<file path="src/rtl/rr_arb_pkg.sv">
// Shared types and the circular first-set search for the round-robin lock arbiter.
// Contents: arb_state_e (IDLE/BUSY), MaxReq width bound, rr_rotate_first().
package rr_arb_pkg;

  localparam int unsigned MaxReq  = 32;
  localparam int unsigned MaxReqW = 5;

  typedef enum logic {
    IDLE = 1'b0,
    BUSY = 1'b1
  } arb_state_e;

  // First set index at or after start, wrapping modulo n; returns start when req is empty.
  function automatic int unsigned rr_rotate_first(input logic [MaxReq-1:0] req,
                                                  input int unsigned       start,
                                                  input int unsigned       n);
    int unsigned idx;
    int unsigned res;
    logic        found;
    res   = start;
    found = 1'b0;
    for (int unsigned i = 0; i < MaxReq; i++) begin
      idx = start + i;
      if (idx >= n) idx = idx - n;
      if ((i < n) && !found && req[idx[MaxReqW-1:0]]) begin
        res   = idx;
        found = 1'b1;
      end
    end
    return res;
  endfunction

endpackage

</file>
<file path="src/rtl/rr_pick.sv">
// Combinational circular picker: first requester at or after start_i, ignoring excl_i.
// Ports: req_i (requests), start_i (search start), excl_i (excluded mask),
//        win_oh_o (one-hot winner), win_idx_o (winner index), any_o (a winner exists).
module rr_pick
  import rr_arb_pkg::*;
#(
  parameter int unsigned NumReq = 4,
  localparam int unsigned IdxW  = $clog2(NumReq)
) (
  input  logic [NumReq-1:0] req_i,
  input  logic [IdxW-1:0]   start_i,
  input  logic [NumReq-1:0] excl_i,
  output logic [NumReq-1:0] win_oh_o,
  output logic [IdxW-1:0]   win_idx_o,
  output logic              any_o
);

  logic [NumReq-1:0] masked;
  logic [MaxReq-1:0] req_ext;

  assign masked    = req_i & ~excl_i;
  assign req_ext   = MaxReq'(masked);
  assign any_o     = |masked;
  assign win_idx_o = IdxW'(rr_rotate_first(req_ext, 32'(start_i), NumReq));
  assign win_oh_o  = any_o ? (NumReq'(1) << win_idx_o) : '0;

endmodule

</file>
<file path="src/rtl/rr_lock_arbiter.sv">
// Round-robin arbiter with grant locking: an owner keeps the grant while its request
// stays high; on release the next requester in circular order takes over without a
// dead cycle. Optional hold limit (macro RR_LOCK_ARB_HOLD_LIMIT_EN) forces rotation
// after MaxHold owned cycles when others are waiting.
// Ports: clk, rstN (async active-low), req_in (requests), grant_out (one-hot grant),
//        grant_valid (grant_out non-zero), grant_idx (current/last owner),
//        preempt (one-cycle pulse when the owner loses grant to the hold limit).
module rr_lock_arbiter
  import rr_arb_pkg::*;
#(
  parameter int unsigned NumReq = 4,
`ifdef RR_LOCK_ARB_HOLD_LIMIT_EN
  parameter int unsigned MaxHold = 16,
`endif
  localparam int unsigned IdxW = $clog2(NumReq)
) (
  input  logic              clk,
  input  logic              rstN,
  input  logic [NumReq-1:0] req_in,
  output logic [NumReq-1:0] grant_out,
  output logic              grant_valid,
  output logic [IdxW-1:0]   grant_idx,
  output logic              preempt
);

  arb_state_e        state_q, state_d;
  logic [NumReq-1:0] grant_q, grant_d;
  logic [IdxW-1:0]   idx_q, idx_d;
  logic [IdxW-1:0]   last_q, last_d;
  logic              valid_q, valid_d;

  logic [IdxW-1:0]   start;
  logic [NumReq-1:0] win_oh;
  logic [IdxW-1:0]   win_idx;
  logic              win_any;
  logic              owner_req;

  // Search begins just past the most recent owner; the owner itself is always excluded,
  // which only matters while it still requests (hold-limit rotation).
  assign start     = (last_q == IdxW'(NumReq - 1)) ? '0 : IdxW'(last_q + IdxW'(1));
  assign owner_req = req_in[idx_q];

  rr_pick #(.NumReq(NumReq)) u_pick (
    .req_i    (req_in),
    .start_i  (start),
    .excl_i   (grant_q),
    .win_oh_o (win_oh),
    .win_idx_o(win_idx),
    .any_o    (win_any)
  );

`ifdef RR_LOCK_ARB_HOLD_LIMIT_EN
  localparam int unsigned CntW = (MaxHold > 1) ? $clog2(MaxHold) : 1;
  localparam logic [CntW-1:0] CntMax = CntW'(MaxHold - 1);

  logic [CntW-1:0] cnt_q, cnt_d;
  logic            preempt_q, preempt_d;
`endif

  // State and output registers
  always_ff @(posedge clk or negedge rstN) begin
    if (!rstN) begin
      state_q   <= IDLE;
      grant_q   <= '0;
      idx_q     <= '0;
      last_q    <= IdxW'(NumReq - 1);
      valid_q   <= 1'b0;
`ifdef RR_LOCK_ARB_HOLD_LIMIT_EN
      cnt_q     <= '0;
      preempt_q <= 1'b0;
`endif
    end else begin
      state_q   <= state_d;
      grant_q   <= grant_d;
      idx_q     <= idx_d;
      last_q    <= last_d;
      valid_q   <= valid_d;
`ifdef RR_LOCK_ARB_HOLD_LIMIT_EN
      cnt_q     <= cnt_d;
      preempt_q <= preempt_d;
`endif
    end
  end

  // Next-state and grant selection
  always_comb begin
    state_d = state_q;
    grant_d = grant_q;
    idx_d   = idx_q;
    last_d  = last_q;
`ifdef RR_LOCK_ARB_HOLD_LIMIT_EN
    cnt_d     = cnt_q;
    preempt_d = 1'b0;
`endif
    unique case (state_q)
      IDLE: begin
        if (win_any) begin
          state_d = BUSY;
          grant_d = win_oh;
          idx_d   = win_idx;
          last_d  = win_idx;
`ifdef RR_LOCK_ARB_HOLD_LIMIT_EN
          cnt_d   = '0;
`endif
        end
      end
      BUSY: begin
        if (owner_req) begin
`ifdef RR_LOCK_ARB_HOLD_LIMIT_EN
          if ((cnt_q == CntMax) && win_any) begin
            grant_d   = win_oh;
            idx_d     = win_idx;
            last_d    = win_idx;
            cnt_d     = '0;
            preempt_d = 1'b1;
          end else if (cnt_q != CntMax) begin
            cnt_d = CntW'(cnt_q + CntW'(1));
          end
`endif
        end else if (win_any) begin
          grant_d = win_oh;
          idx_d   = win_idx;
          last_d  = win_idx;
`ifdef RR_LOCK_ARB_HOLD_LIMIT_EN
          cnt_d   = '0;
`endif
        end else begin
          state_d = IDLE;
          grant_d = '0;
`ifdef RR_LOCK_ARB_HOLD_LIMIT_EN
          cnt_d   = '0;
`endif
        end
      end
      default: state_d = IDLE;
    endcase
    valid_d = (state_d == BUSY);
  end

  assign grant_out   = grant_q;
  assign grant_valid = valid_q;
  assign grant_idx   = idx_q;
`ifdef RR_LOCK_ARB_HOLD_LIMIT_EN
  assign preempt     = preempt_q;
`else
  assign preempt     = 1'b0;
`endif

endmodule

</file>
<file path="config.mk">
export PLATFORM = asap7
export DESIGN_NAME = rr_lock_arbiter
export DESIGN_NICKNAME = d
export VERILOG_FILES = /design/src/rtl/rr_arb_pkg.sv /design/src/rtl/rr_pick.sv /design/src/rtl/rr_lock_arbiter.sv
export SDC_FILE = /design/constraint.sdc
export NUM_CORES = 1
export LEC_CHECK = 0
export BUFFER_PORTS_ARGS = -buffer_cell BUFx3_ASAP7_75t_R
export CORE_MARGIN = 2
export CORE_UTILIZATION = 58
export CORNER = TC
export CTS_BUF_LIST = BUFx4_ASAP7_75t_R BUFx8_ASAP7_75t_R BUFx16f_ASAP7_75t_R
export CTS_CLUSTER_SIZE = 25
export DETAILED_ROUTE_END_ITERATION = 10
export GPL_TIMING_DRIVEN = 0
export PLACE_DENSITY_LB_ADDON = 0.15
export SYNTH_ARGS = -nofsm -noshare
export SYNTH_HDL_FRONTEND = slang
export SYNTH_HIERARCHICAL = 1
export SYNTH_MINIMUM_KEEP_SIZE = 0
export SYNTH_SLANG_ARGS = --single-unit
</file>
<file path="constraint.sdc">
# times in ps, capacitances in fF
create_clock -name clk -period 600 [get_ports clk]
set_input_delay 30 -clock clk [delete_from_list [all_inputs] [get_ports clk]]
set_output_delay 30 -clock clk [all_outputs]
set_load 5 [all_outputs]
</file>
==> results.cfg, run 1 <==
[setup_path]
critical_path_buf_inv_count = 4
path_class = register to register
cp.required_ps = 641
path_cells = INVx1, INVx1, NAND2x1, INVx1, OR4x1, INVx1, AOI221x1, AO221x2
worstPathMaxFanout = 9
timing.critical_path.mode_cell = INVx1
critPathMaxStageDelay_ps = 60
cp-start-kind = register
cp-end-kind = register
slowest_stage = OR4x1
path_delay_family = compound AO/OA/AOI/OAI gates
arrival_ps = 364

[clock_network]
cts_root_buf = BUFx4
cts_tree = built
path_clk_slew_ps = 14
cts.path.max_buffers = 2
cts.sinks = 9
cts_made_buffers = 3
htree_num_levels = 1
insertion_delay_ps = 46
cts_setup_buffers = 0

[power]
ir_worst_vdd_uv = 3170
swShare = 0.452
p_sw_mw = 0.0723
clock_power_share = 0.111
p_seq_frac = 0.210
power.total_mw = 0.160
power.internal_mw = 0.0877
p_leak_nw = 8.44
comb_power_share = 0.679
power_density_nw_per_um2 = 12500

[sta]
tightest_slew_ps = 75.0
period_needed_ps = 323
fmax_mhz = 3100
finalCritPeriodShare = 0.538
setup_violations = 0
worst_slack_ps = 277
finClkSkew_ps = 1.26
slew_headroom = 0.766
hold_violations = 0
rsz0062_at_grt = false
setup_tns_ps = 0
slew_violations = 0
hold_ws_ps = 11.7

[yosys]
syn-cell-area_um2 = 10.0
synth_area_leaders = DFFASRHQNx1, AND2x2, INVx1
synth_most_common_cell = INVx1
ys.flop_type = DFFASRHQNx1
ys_warn_count = 33
ys_seq_elements = 9
syn_avg_cell_area_um2 = 0.123
synth.distinct_cells = 30
ys_seq_area_frac = 0.340
synth_cells = 82
synth_top_area_share = 0.340
synth_top_area_cell = DFFASRHQNx1
yosys-top-cells-count = INVx1, DFFASRHQNx1, AND2x2
async_reset_ff_frac = 1.00

[die]
dieArea_um2 = 66.6
initial_core_util = 0.648
pin_count = 14
dieHeight_um = 8.16
num_rows = 14
die_w_um = 8.16
core-area_um2 = 15.5

[outcome]
status = finished, final reports clean

[global_route]
grt_pass1_wl_um = 353
grt_max_degree = 10
gr-total-overflow = 0
grt_usage = 0.0404
grt_pass1_vias = 805

[drt]
wl_per_cell_um = 1.56
ant_nets = 0
drc = 0
wl_um = 212
dr.pass1.iters = 4
vias = 845
vias_per_cell = 6.21
drtIter0Drc = 37

[cells_and_area]
instances_no_fill = 136
final_nets = 115
syn_to_final_growth_pct = 27.6
drive_gt1_frac = 0.380
n_antenna_cell = 0

[flow_run]
max-cap-violations = 0

[placed_design]
dp_hpwl_um = 172
gp_congestion = 0.552
portBuffers = 12
post-place-cells = 130
post-place-ws_ps = 281

[min_path]
min_path_type = input pin to async pin
[kinds of logic (layout without fill, tap and decap cells)]
family / after synthesis / after routing / share of synthesized area
xor gates and xnor gates: 1 / 1 / 0.0160
AOI/OAI and AO/OA: 28 / 28 / 0.344
DFF: 9 / 9 / 0.340
other: 2 / 10 / 0.00871
and+or+nand+nor: 22 / 22 / 0.196
buffers and inverters: 20 / 38 / 0.0958
[sequential cells by signal, summed over array words and instances (netlist names)]
signal / cells
grant_valid: 1
last_q: 2
grant_idx: 2
grant_out: 4
[power groups by stage]
| stage | registers, mW | logic (mW) | clock network (mW) |
|---|---|---|---|
| final | 0.0336 | 0.109 | 0.0178 |
| after global routing | 0.0340 | 0.113 | 0.0190 |
| after CTS | 0.0335 | 0.108 | 0.0181 |
| after detailed placement | 0.0339 | 0.107 | 0 |
| after global placement | 0.0336 | 0.106 | 0 |
| after floorplan | 0.0330 | 0.0908 | 0 |
[per-stage QoR]
step | util | area [um2]
2_1_floorplan | - | 10.4
3_3_place_gp | 0.790 | 12.3
3_5_place_dp | 0.790 | 12.3
4_1_cts | 0.826 | 12.8
5_1_grt | 0.826 | 12.8
6_report | 0.826 | 12.8
[cell type report]
cell class / count / area [um2]
timing repair buffer: 14 / 1.20
multi-input combinational: 51 / 5.58
tap: 28 / 0.816
fill: 86 / 2.70
clock buffer: 4 / 0.408
sequential: 9 / 3.41
buffer: 1 / 0.0729
inverter: 19 / 0.889
tie: 10 / 0.437
[repair_timing]
action / 4_1_cts / 5_1_grt
setup endpoints to repair: 0 / 0
endpoints found under the hold margin: 9 / 0
gates resized for setup: 0 / 0
hold buffers: 2 / 0
[worst min-delay path, cell delays in order]
cell,delay [ps]
BUFx2,13
BUFx3,14
BUFx2,30
[metal layers]
layer	wire, um	track usage	vias to the layer above
M1	-	-	328
M5	7	0.00987	0
M3	104	0.0788	66
M7	0	0	-
M4	29	0.0250	7
M2	71	0.0832	444
M6	0	0	0
[path summary, 6_finish.rpt]
kind,from,end,slack (ps),depth (start not counted)
max,grant_out[0],grant_idx[1],277,8
min,rstN,grant_out[2],12,3
max reg2reg,grant_out[0],grant_idx[1],277,8
min reg2reg,last_q[1],last_q[1],63,1
max in group asynchronous,rstN,last_q[1],556,3
min in group clk,req_in[3],grant_valid,44,4
[cell usage in the layout, fill, tap and decap left out, drive strengths merged]
cell type	synthesis	routed
AND2	8	8
BUF	1	19
AO32	4	4
OAI22	3	3
AO222	1	1
INV	19	19
OA21	2	2
OA211	3	3
AOI221	1	1
TIELO	1	1
OR2	1	1
XOR2	1	1
OAI21	1	1
OR3	2	2
OR4	2	2
AOI22	1	1
AOI21	1	1
AO22	3	3
NAND2	6	6
AO221	2	2
NOR2	1	1
DFFASRHQN	9	9
TIEHI	1	9
AND3	2	2
AO21	6	6
Note: power is estimated with default switching activity, not from simulation.
==> inputs of run 2 (changes only) <==
--- a/config.mk
+++ b/config.mk
@@ -7,7 +7,7 @@
 export LEC_CHECK = 0
 export BUFFER_PORTS_ARGS = -buffer_cell BUFx3_ASAP7_75t_R
 export CORE_MARGIN = 2
-export CORE_UTILIZATION = 58
+export CORE_UTILIZATION = 54
 export CORNER = TC
 export CTS_BUF_LIST = BUFx4_ASAP7_75t_R BUFx8_ASAP7_75t_R BUFx16f_ASAP7_75t_R
 export CTS_CLUSTER_SIZE = 25
==> constraint.sdc (replaced) <==
# times in ps, capacitances in fF
create_clock -name clk -period 324 [get_ports clk]
set_input_delay 16.2 -clock clk [delete_from_list [all_inputs] [get_ports clk]]
set_output_delay 16.2 -clock clk [all_outputs]
set_load 5 [all_outputs]
==> run 2 against run 1 <==
  * First-iteration DRC count increased by 14%
  * Worst setup slack worse by 270 ps
  * Die area rose by 3.8%
  * Maximum frequency is 2.6% higher
  * Cell area increased by 2.2%
  * Sequential cell count stayed put
  * Routed wire length down 0.94%
  * Clock power grew 63%
  * Count of clock-buffer cells in the layout down 1
  * Clock skew is 0.16 ps higher
  * Power up 87%
  * Critical path type unchanged
  * Critical endpoint is now last_q[0]
  * Largest power group unchanged
==> results.cfg, run 2 (synthesis results as in run 1) <==
[power]
ir_worst_vdd_uv = 6760
power.internal_mw = 0.164
swShare = 0.453
power_density_nw_per_um2 = 22900
power.total_mw = 0.300
p_seq_frac = 0.208
clock_power_share = 0.097
comb_power_share = 0.696
p_sw_mw = 0.136
p_leak_nw = 8.69

[min_path]
min_path_type = input pin to async pin

[sta]
hold_ws_ps = 12.9
slew_violations = 0
setup_violations = 0
finClkSkew_ps = 1.43
worst_slack_ps = 8.99
tightest_slew_ps = 67.1
period_needed_ps = 315
fmax_mhz = 3170
finalCritPeriodShare = 0.972
slew_headroom = 0.790
hold_violations = 0

[placed_design]
dp_hpwl_um = 167
post-place-cells = 132
gp_congestion = 0.515
post-place-ws_ps = 1.33
portBuffers = 12

[drt]
wl_um = 210
dr.pass1.iters = 2
ant_nets = 0
drc = 0
wl_per_cell_um = 1.49
vias_per_cell = 6.04
drtIter0Drc = 42
vias = 851

[die]
initial_core_util = 0.589
die_w_um = 8.31
dieHeight_um = 8.31
pin_count = 14
dieArea_um2 = 69.1
core-area_um2 = 17.1
num_rows = 15

[global_route]
grt_max_degree = 10
grt_pass1_vias = 749
grt_pass1_wl_um = 342
grt_usage = 0.0404
gr-total-overflow = 0

[clock_network]
cts_made_buffers = 3
htree_num_levels = 1
cts_root_buf = BUFx4
cts.sinks = 9
cts_tree = built
cts.path.max_buffers = 2
path_clk_slew_ps = 14
insertion_delay_ps = 47

[setup_path]
startpoint = grant_out[0]
cp.required_ps = 352
cp-end-kind = register
arrival_ps = 343
r2r_start = grant_out[0]
path_class = register to register
worstPathMaxFanout = 9
cp-start-kind = register
reg2regPathDepth = 9

[cells_and_area]
multi_input_comb_area_um2 = 5.58
largest_reg_flops = 4
n_antenna_cell = 0
layout_common_cells = INVx1, BUFx3, DFFASRHQNx1, TIEHIx1, AND2x2
nFillCells = 93
final_common_cell = INVx1
final_nets = 118
instances_no_fill = 141
syn_to_final_growth_pct = 30.3
drive_gt1_frac = 0.405
seq_area_um2 = 3.41

[flow_run]
max-cap-violations = 0

[outcome]
status = finished, final reports clean
-- run 2: layout make-up --
cell class / instances / share of cell area
inverter: 19 / 0.0690
tie: 10 / 0.0334
buffer: 1 / 0.00557
tap: 30 / 0.0668
timing repair buffer: 17 / 0.110
multi-input combinational: 51 / 0.427
sequential: 9 / 0.261
clock buffer: 3 / 0.0234
clock inverter: 1 / 0.00445
-- run 2: timing repair --
item	CTS	global route
resized for setup	1	0
hold endpoints to repair	9	0
hold buffers	3	0
endpoints found under the setup margin	1	1
setup buffers	0	2
-- run 2: worst paths after layout --
check / end / slack [ps]
setup reg to reg: last_q[0] / 9
max in group asynchronous: last_q[0] / 280
hold / removal: grant_idx[1] / 13
hold reg to reg: last_q[1] / 61
min in group clk: grant_valid / 28
setup / recovery: last_q[0] / 9
-- run 2: power by group through the flow --
stage          logic (mW)  clock network, mW  registers [mW]
3_5_place_dp        0.199                  0          0.0629
4_1_cts             0.201             0.0294          0.0622
5_1_grt             0.217             0.0314          0.0629
2_1_floorplan       0.168                  0          0.0611
3_3_place_gp        0.198                  0          0.0626
6_report            0.209             0.0290          0.0622
-- run 2: metal layers --
layer / wire [um] / GRT usage / up-vias
M1: - / - / 334
M2: 74 / 0.0835 / 448
M3: 101 / 0.0739 / 58
M4: 23 / 0.0228 / 11
M5: 10 / 0.0182 / 0
M6: 0 / 0 / 0
M7: 0 / 0 / -
-- run 2: worst max-delay path, stage by stage, from the launching register on --
cell	delay, ps
DFFASRHQNx1	55
INVx1	22
INVx1	17
NAND2x1	25
INVx1	12
OR4x1	63
INVx2	25
AOI221x1	27
BUFx3	32
OAI22x1	14
-- run 2: metrics by stage --
stage / utilization / instance area (um2) / TNS (ps)
global route: 0.768 / 13.1 / -1.88
floorplan: - / 10.4 / 0
detailed placement: 0.722 / 12.3 / 0
finish: 0.768 / 13.1 / 0
CTS: 0.757 / 12.9 / 0
global placement: 0.722 / 12.3 / 0
==> inputs of run 3 (changes only) <==
--- a/config.mk
+++ b/config.mk
@@ -5,9 +5,11 @@
 export SDC_FILE = /design/constraint.sdc
 export NUM_CORES = 1
 export LEC_CHECK = 0
+export ABC_AREA = 1
 export BUFFER_PORTS_ARGS = -buffer_cell BUFx3_ASAP7_75t_R
+export CORE_ASPECT_RATIO = 0.75
 export CORE_MARGIN = 2
-export CORE_UTILIZATION = 54
+export CORE_UTILIZATION = 59
 export CORNER = TC
 export CTS_BUF_LIST = BUFx4_ASAP7_75t_R BUFx8_ASAP7_75t_R BUFx16f_ASAP7_75t_R
 export CTS_CLUSTER_SIZE = 25
@@ -19,3 +21,4 @@
 export SYNTH_HIERARCHICAL = 1
 export SYNTH_MINIMUM_KEEP_SIZE = 0
 export SYNTH_SLANG_ARGS = --single-unit
+export TNS_END_PERCENT = 1
==> run 3 against run 2 <==
  * The run now ends with negative setup slack unresolved
  * Area after synthesis up 88%
  * Sequential share of layout area down 12 points
  * Synthesized cell count up 89%
  * Global-route usage up 1.1 points
  * Critical path type unchanged
  * Critical endpoint is now grant_out[0]
==> results.cfg, run 3 <==
[cells_and_area]
nFillCells = 136
final_nets = 206
layout_common_cells = OAI21x1, BUFx3, AOI21x1, INVx1, NAND2x1
syn_to_final_growth_pct = 26.5
largest_reg_flops = 4
drive_gt1_frac = 0.337
n_antenna_cell = 0
final_common_cell = OAI21x1

[yosys]
ys_warn_count = 33
ys.flop_type = DFFASRHQNx1
synth_fa_ha_area_frac = 0
synth_compound_gate_area_share = 0.349
yosys.area_share.simple = 0.302
synth_top_area_share = 0.186
syn_avg_cell_area_um2 = 0.122
synth-xor-area-share = 0.0263
synth_area_leaders = OAI21x1, DFFASRHQNx1, AOI21x1
synth_cells = 155
synth_comb_area_leader = compound AO/OA/AOI/OAI gates
synth_top_area_cell = OAI21x1
syn-cell-area_um2 = 18.9
ys_seq_area_frac = 0.181
ys_seq_elements = 9
async_reset_ff_frac = 1.00
synth_most_common_cell = OAI21x1
yosys-top-cells-count = OAI21x1, AOI21x1, INVx1
synth.distinct_cells = 25

[global_route]
grt_max_degree = 11
grt_pass1_wl_um = 634
grt_pass1_vias = 1328
gr-total-overflow = 0
grt_usage = 0.0518

[sta]
fmax_mhz = 2850
slew_violations = 0
hold_violations = 0
setup_violations = 8
tightest_slew_ps = 96.2
finClkSkew_ps = 1.72
finalCritPeriodShare = 1.08
worst_slack_ps = -27.3
rsz0062_at_grt = true
setup_tns_ps = -171
slew_headroom = 0.699
period_needed_ps = 351

[flow_run]
max-cap-violations = 0

[min_path]
min_path_type = input pin to async pin

[drt]
drtIter0Drc = 12
vias = 1460
wl_um = 387
ant_nets = 0
wl_per_cell_um = 1.66
vias_per_cell = 6.27
dr.pass1.iters = 4
drc = 0

[die]
core-area_um2 = 29.5
dieHeight_um = 8.90
num_rows = 17
dieArea_um2 = 93.6
die_w_um = 10.5
pin_count = 14
initial_core_util = 0.639

[clock_network]
insertion_delay_ps = 47
cts_root_buf = BUFx4
htree_num_levels = 1
cts_tree = built
cts.sinks = 9
cts.path.max_buffers = 2
path_clk_slew_ps = 15
cts_made_buffers = 3

[placed_design]
dp_hpwl_um = 288
gp_congestion = 0.539
portBuffers = 12

[setup_path]
worstPathMaxFanout = 6
arrival_ps = 380
path_class = register to register
cp-start-kind = register
cp.required_ps = 353
cp-end-kind = register

[outcome]
violations = negative setup slack
status = finished, violations left
[run 3: changes by cell type after synthesis, moves of 7 or more]
cell     change
AND2x2       -7
AOI21x1     +23
NAND2x1     +11
NAND3x1      +9
NOR2x1      +11
OAI21x1     +29
[run 3: logic make-up (layout without fill, tap and decap cells)]
| logic type | Yosys count | in the layout |
|---|---|---|
| compound gates | 56 | 56 |
| xor+xnor | 3 | 3 |
| buf+inv | 34 | 70 |
| flops | 9 | 9 |
| other cells | 2 | 10 |
| simple gates | 51 | 51 |
[run 3: per-stage QoR]
stage               worst slack, ps  std cells  hold slack [ps]  area, um2  utilization
floorplan                     -23.3        163            -10.5       19.2            -
global placement              -45.9        209             13.3       21.2        0.720
detailed placement            -47.8        209             13.6       21.2        0.720
CTS                           -28.3        230             13.2       23.4        0.793
global route                  -37.7        233             15.3       23.9        0.809
finish                        -27.3        233             14.5       23.9        0.809
[run 3: final timing paths]
kind	start	endpoint	slack, ps	depth (start not counted)
min	rstN	grant_out[2]	15	4
min in group clk	req_in[3]	grant_valid	39	5
max reg2reg	last_q[1]	grant_out[0]	-27	13
max in group asynchronous	rstN	last_q[1]	277	4
min reg2reg	last_q[1]	last_q[1]	75	3
max	last_q[1]	grant_out[0]	-27	13
[run 3: layout make-up]
cell class | count | area (um2) | share of cell area
Buffer | 8 | 1.18 | 0.0495
Clock buffer | 4 | 0.408 | 0.0171
Inverter | 26 | 1.47 | 0.0617
Multi-Input combinational cell | 110 | 13.0 | 0.546
Sequential cell | 9 | 3.41 | 0.143
Tap cell | 34 | 0.991 | 0.0416
Tie cell | 10 | 0.437 | 0.0183
Timing Repair Buffer | 32 | 2.93 | 0.123
[run 3: routing by layer]
layer / global-route usage / wire (um) / vias to the layer above
M5: 0.0132 / 9 / 0
M1: - / - / 573
M3: 0.108 / 194 / 81
M2: 0.123 / 149 / 794
M4: 0.00430 / 33 / 12
M7: 0 / 0 / -
M6: 0 / 0 / 0
[run 3: repair_timing]
item / in CTS / in global routing
hold endpoints to repair: 9 / 0
pin swaps: 14 / 11
setup buffers: 14 / 3
endpoints found under the setup margin: 8 / 8
resized for setup: 4 / 4
hold buffers: 3 / 0
[run 3: critical path, stage by stage, from the launching register on]
cell,delay (ps)
DFFASRHQNx1,64
XOR2x2,41
BUFx6f,20
XOR2x2,33
OAI21x1,13
NAND2x2,16
NAND2x2,18
NOR2x2,18
BUFx3,23
AOI21x1,18
OAI21x1,18
AOI21x1,18
NAND3x1,13
NAND2x1,16
Power of run 3 is left out: the tool's default activity adds up to more than one toggle a clock period on the data nets, which glitch-free logic cannot reach.
